===== config.mk =====
export PLATFORM = ihp-sg13g2
export DESIGN_NAME = clint
export DESIGN_NICKNAME = d
export VERILOG_FILES = /design/src/rtl/clint.sv
export SDC_FILE = /design/constraint.sdc
export NUM_CORES = 1
export LEC_CHECK = 0
export ABC_CLOCK_PERIOD_IN_PS = 6800
export BUFFER_PORTS_ARGS = -buffer_cell sg13g2_buf_2
export CELL_PAD_IN_SITES_DETAIL_PLACEMENT = 1
export CELL_PAD_IN_SITES_GLOBAL_PLACEMENT = 2
export CORE_ASPECT_RATIO = 1.1
export CORE_MARGIN = 35
export CORE_UTILIZATION = 43
export DETAILED_ROUTE_END_ITERATION = 8
export GPL_TIMING_DRIVEN = 0
export PLACE_DENSITY = 0.94
export REMOVE_ABC_BUFFERS = 1
export SYNTH_ARGS = -nofsm -noshare
export SYNTH_HDL_FRONTEND = slang
export SYNTH_SLANG_ARGS = --single-unit

===== constraint.sdc =====
create_clock -name clk -period 6.8 [get_ports clk]
set_input_delay 1.36 -clock clk [delete_from_list [all_inputs] [get_ports clk]]
set_output_delay 1.36 -clock clk [all_outputs]
set_load 0.1 [all_outputs]

===== src/rtl/clint.sv =====
// clint - core-local interruptor.
// Memory-mapped machine timer (64-bit mtime / mtimecmp) and software
// interrupt bit. It drives the mtip and msip inputs of the CSR block.
//
// Parameters:
//   BASE_ADDR  region base; only bits [31:16] take part in the decode
//   TICK_DIV   clock cycles per mtime increment (0 behaves as 1)
//
// Ports:
//   clk, rst                  system clock, synchronous active-high reset
//   req_valid/req_ready       request handshake, one outstanding access
//   req_we, req_addr,
//   req_wdata, req_wstrb      request fields, sampled on acceptance
//   rsp_valid, rsp_rdata,
//   rsp_err                   one-cycle response, the cycle after acceptance
//   mtip                      registered (mtime >= mtimecmp)
//   msip                      stored software interrupt bit
//
// Build option:
//   CLINT_MTIME_WR_EN         when defined, mtime low/high are writable;
//                             otherwise writes to them return rsp_err.

module clint #(
  parameter logic [31:0] BASE_ADDR = 32'h0200_0000,
  parameter int unsigned TICK_DIV  = 1
) (
  input  logic        clk,
  input  logic        rst,
  input  logic        req_valid,
  output logic        req_ready,
  input  logic        req_we,
  input  logic [31:0] req_addr,
  input  logic [31:0] req_wdata,
  input  logic [3:0]  req_wstrb,
  output logic        rsp_valid,
  output logic [31:0] rsp_rdata,
  output logic        rsp_err,
  output logic        mtip,
  output logic        msip
);

  localparam logic [15:0] PRESC_LAST = (TICK_DIV == 0) ? 16'd0 : 16'(TICK_DIV - 32'd1);

  typedef enum logic [2:0] {
    SEL_NONE,
    SEL_MSIP,
    SEL_CMP_LO,
    SEL_CMP_HI,
    SEL_TIME_LO,
    SEL_TIME_HI
  } sel_e;

  logic [63:0] mtime_q, mtime_d;
  logic [63:0] mtimecmp_q, mtimecmp_d;
  logic [15:0] presc_q, presc_d;
  logic        msip_q, msip_d;
  logic        mtip_q;
  logic        rsp_valid_q;
  logic [31:0] rsp_rdata_q, rdata_d;
  logic        rsp_err_q, err_d;
  logic        accept, tick;
  sel_e        sel;

  function automatic logic [31:0] merge(input logic [31:0] old, input logic [31:0] wd,
                                        input logic [3:0] strb);
    logic [31:0] res;
    for (int b = 0; b < 4; b++)
      res[8*b +: 8] = strb[b] ? wd[8*b +: 8] : old[8*b +: 8];
    return res;
  endfunction

  always_comb begin
    sel = SEL_NONE;
    if (req_addr[31:16] == BASE_ADDR[31:16] && req_addr[1:0] == 2'b00) begin
      case (req_addr[15:0])
        16'h0000: sel = SEL_MSIP;
        16'h4000: sel = SEL_CMP_LO;
        16'h4004: sel = SEL_CMP_HI;
        16'hBFF8: sel = SEL_TIME_LO;
        16'hBFFC: sel = SEL_TIME_HI;
        default:  sel = SEL_NONE;
      endcase
    end
  end

  always_comb begin
    accept     = req_valid && !rsp_valid_q;
    tick       = (presc_q == PRESC_LAST);
    presc_d    = tick ? 16'd0 : presc_q + 16'd1;
    mtime_d    = mtime_q + {63'd0, tick};
    mtimecmp_d = mtimecmp_q;
    msip_d     = msip_q;
    rdata_d    = 32'd0;
    err_d      = 1'b0;

    if (accept) begin
      if (sel == SEL_NONE) begin
        err_d = 1'b1;
      end else if (req_we) begin
        case (sel)
          SEL_MSIP:   msip_d = req_wstrb[0] ? req_wdata[0] : msip_q;
          SEL_CMP_LO: mtimecmp_d[31:0]  = merge(mtimecmp_q[31:0], req_wdata, req_wstrb);
          SEL_CMP_HI: mtimecmp_d[63:32] = merge(mtimecmp_q[63:32], req_wdata, req_wstrb);
`ifdef CLINT_MTIME_WR_EN
          // A half write overrides a same-cycle increment: the other half
          // keeps its current value and no carry crosses between halves.
          SEL_TIME_LO: mtime_d = {mtime_q[63:32], merge(mtime_q[31:0], req_wdata, req_wstrb)};
          SEL_TIME_HI: mtime_d = {merge(mtime_q[63:32], req_wdata, req_wstrb), mtime_q[31:0]};
`else
          SEL_TIME_LO, SEL_TIME_HI: err_d = 1'b1;
`endif
          default: ;
        endcase
      end else begin
        // Reads return the value as it stands at the end of this cycle.
        case (sel)
          SEL_MSIP:    rdata_d = {31'd0, msip_d};
          SEL_CMP_LO:  rdata_d = mtimecmp_d[31:0];
          SEL_CMP_HI:  rdata_d = mtimecmp_d[63:32];
          SEL_TIME_LO: rdata_d = mtime_d[31:0];
          SEL_TIME_HI: rdata_d = mtime_d[63:32];
          default:     rdata_d = 32'd0;
        endcase
      end
    end
  end

  always_ff @(posedge clk) begin
    if (rst) begin
      mtime_q     <= 64'd0;
      mtimecmp_q  <= '1;
      presc_q     <= 16'd0;
      msip_q      <= 1'b0;
      mtip_q      <= 1'b0;
      rsp_valid_q <= 1'b0;
      rsp_rdata_q <= 32'd0;
      rsp_err_q   <= 1'b0;
    end else begin
      mtime_q     <= mtime_d;
      mtimecmp_q  <= mtimecmp_d;
      presc_q     <= presc_d;
      msip_q      <= msip_d;
      mtip_q      <= (mtime_d >= mtimecmp_d);
      rsp_valid_q <= accept;
      rsp_rdata_q <= rdata_d;
      rsp_err_q   <= err_d;
    end
  end

  assign req_ready = !rsp_valid_q;
  assign rsp_valid = rsp_valid_q;
  assign rsp_rdata = rsp_rdata_q;
  assign rsp_err   = rsp_err_q;
  assign mtip      = mtip_q;
  assign msip      = msip_q;

endmodule

==> results by group <==
Clock network
  • Htree depth: 5
  • CTS tree: done
  • Clk buf depth: 3
  • PostCTS Resize Cnt: 0
  • Clock sink count: 180
  • Clk root buf: buf_8
  • Clock transition at path regs: 30 ps
  • Clock Latency Late Sink: 380 ps
  • Number of setup buffers added after CTS: 0
  • CTS Buf Count: 49
  • CTS hold repair buffers: 0

Yosys
  • Netlist cell types: 34
  • #FFs+latches synth: 180
  • Seq/Total Area, Yosys: 0.421
  • Avg Cell Area, Syn: 15.1 sq um
  • Synth warn: 1
  • Post-Syn Area: 21000 sq um
  • Mapped Cells: 1388

Timing
  • Hold slack: 327 ps
  • Final Max Slew Viols: 0
  • Final min period: 4760 ps
  • RSZ-0062 raised after global routing: no
  • Period utilization: 0.700
  • Peak Freq: 0.210 GHz
  • Max transition margin: 0.663
  • Worst-margin pin slew: 845 ps
  • Post-route setup slack: 2040 ps
  • Final setup vio count: 0
  • Max-fanout violation count: 1
  • Final Hold Fails: 0
  • Clock Skews: 5.16 ps

Layout
  • Ratio of cells with drive above 1 in the final layout: 0.0963
  • FILL cells: 3340
  • Ant diodes: 0
  • NumNets Final: 1765
  • Commonest cells after routing, fill and taps aside: dfrbpq_1, tiehi, nor2_1
  • Area added between synthesis and finish: 16.6%

Global routing
  • Metal4 GRT Util: 0.00248
  • GR Layer Usage Metal3: 0.129
  • Tot GR Track Use: 0.0890
  • Metal2 Use GR: 0.235
  • First-pass GRT wire length: 85.5 mm
  • Most Crowded Layer GR: Metal2
  • Largest net degree at the start of global routing: 17
  • Vias in the first global route: 11139
  • Total grt overflow: 0
  • Initial antenna violation count: 0

Placed design
  • Pre-CTS setup slack: 1600 ps
  • DPL Wire Length: 45.9 mm
  • Port bufs: 108
  • Placer congestion estimate: 0.490

Worst setup path
  • Worst R2R Start: presc_q[4]$_SDFF_PP0_
  • Worst path depth: 17
  • Worst path top cell family by delay: simple AND/OR/NAND/NOR gates
  • Setup crit start kind: input port
  • CP max-delay cell: nand4_1
  • WP buf/inv: 5
  • Worst path required time: 7040 ps
  • Crit. End Element: flip-flop
  • CP peak stage delay: 370 ps
  • Critical path startpoint: req_addr[5]
  • Crit path DAT: 5000 ps
  • Worst-path maximum fanout: 8
  • CP Cell Sequence: buf_2, nor4_1, nand4_1, nor4_1, buf_1, buf_1, buf_1, buf_1, nand2_1, mux2_1, nor4_1, o21ai_1, a21oi_1, nand4_1, nor4_1, a221oi_1, nand3_1
  • R2R setup slack: 3120 ps
  • R2R depth: 12
  • RR Endpoint: mtip$_SDFF_PP0_
  • Crit path kind: in -> reg

Detailed routing
  • Final Routed Wirelength: 57.4 mm
  • DR vias/cell: 6.43
  • TritonRoute pass-1 iters: 5
  • DRT iter0 DRCs: 683
  • ANT nets after route: 0
  • Via count: 10947
  • Wire per inst: 33.7 um
  • # DRC: 0

Power
  • Max VDD drop: 4.03 mV
  • Int Pwr: 2100 uW
  • Leakage: 1.40 uW
  • Combinational cell fraction of total power: 0.025
  • Total power: 2530 uW
  • Switching pwr: 420 uW
  • Power per cell area: 103 nW/um^2
  • Clk pwr share: 0.427
  • Switching Share: 0.166
  • Seq pwr share: 0.547

Run status
  • Failing checks: fanout limit
  • Status: complete, but fails checks

Min path
  • Hold EP: presc_q[0]$_SDFF_PP0_
  • Type of the worst min-delay path: reg -> reg
  • Hold wc startpoint: presc_q[0]$_SDFF_PP0_
  • Number of stages on the worst hold path: 1

Floorplanning
  • Initial Utilization: 0.440
  • Die Height: 302 um
  • Die Width: 281 um
  • Io pins: 109
  • Core Area: 47700 sq um
  • Row cnt: 60
  • Tap Count: 0
  • Die footprint: 84600 sq um

Flow run
  • Max-Cap Viols: 0
per-stage QoR:
step           instances  TNS [ps]   util  area, sq um
2_1_floorplan       1462         0      -        21400
6_report            1703         0  0.513        24500
5_1_grt             1703         0  0.513        24500
3_3_place_gp        1570    -26840  0.469        22400
4_1_cts             1703         0  0.513        24500
3_5_place_dp        1642         0  0.480        22900
how the worst max path moves through the flow:
stage / end / slack (ps)
floorplan: mtip$_SDFF_PP0_ / 1020
global placement: mtip$_SDFF_PP0_ / -2320
detailed placement: mtip$_SDFF_PP0_ / 1600
CTS: mtip$_SDFF_PP0_ / 2000
global route: mtip$_SDFF_PP0_ / 1760
finish: mtip$_SDFF_PP0_ / 2040
layout make-up:
class,instances,area [sq um],area share
clock buffers,49,1500,0.0615
clock inverters,12,65.3,0.00267
inverters,47,256,0.0105
multi-input cells,1055,11000,0.450
flip-flops and latches,180,8820,0.361
tie cells,180,1310,0.0534
repair buffers,180,1500,0.0614
logic make-up (layout without fill, tap and decap cells):
group	after synthesis	after routing	share of synthesized area
AO/OA/AOI/OAI	239	239	0.119
XOR/XNOR	106	106	0.0734
buffers and inverters	152	288	0.0543
flip-flops	180	180	0.421
multiplexers	48	48	0.0415
other	1	180	0.000346
AND/OR/NAND/NOR	662	662	0.291
power by group through the flow:
stage	combinational, uW	sequential, uW	clock (uW)
5_1_grt	70.3	1380	1130
3_3_place_gp	55.6	1400	0
3_5_place_dp	61.1	1390	0
6_report	63.6	1380	1080
4_1_cts	61.4	1380	1080
2_1_floorplan	23.2	1400	0
Yosys cell counts, drive strengths merged:
| cell type | number | share of area |
|---|---|---|
| a21o | 19 | 0.012 |
| a21oi | 86 | 0.037 |
| a221oi | 40 | 0.028 |
| a22oi | 26 | 0.013 |
| and2 | 40 | 0.017 |
| and3 | 16 | 0.0097 |
| and4 | 23 | 0.016 |
| buf | 105 | 0.042 |
| dfrbpq | 180 | 0.42 |
| inv | 47 | 0.012 |
| mux2 | 48 | 0.042 |
| nand2 | 74 | 0.026 |
| nand2b | 41 | 0.018 |
| nand3 | 63 | 0.027 |
| nand3b | 12 | 0.0073 |
| nand4 | 47 | 0.024 |
| nor2 | 159 | 0.055 |
| nor2b | 24 | 0.011 |
| nor3 | 30 | 0.014 |
| nor4 | 40 | 0.022 |
| o21ai | 68 | 0.029 |
| or2 | 77 | 0.033 |
| or3 | 8 | 0.0048 |
| or4 | 8 | 0.0055 |
| tiehi | 1 | 0.00035 |
| xnor2 | 66 | 0.046 |
| xor2 | 40 | 0.028 |
registers in the layout, indices dropped and copies added (netlist names):
name and flops:
rsp_err 1, msip 1, rsp_valid 1, presc_q 16
rsp_rdata 32, mtime_q 64, mtip 1, mtimecmp_q 64
layer usage:
layer	vias up	routed length, um
Metal1	5437	-
Metal2	5147	31500
Metal3	361	23400
Metal4	2	2510
Metal5	-	18
No activity file was read; power rests on OpenSTA's default activity.
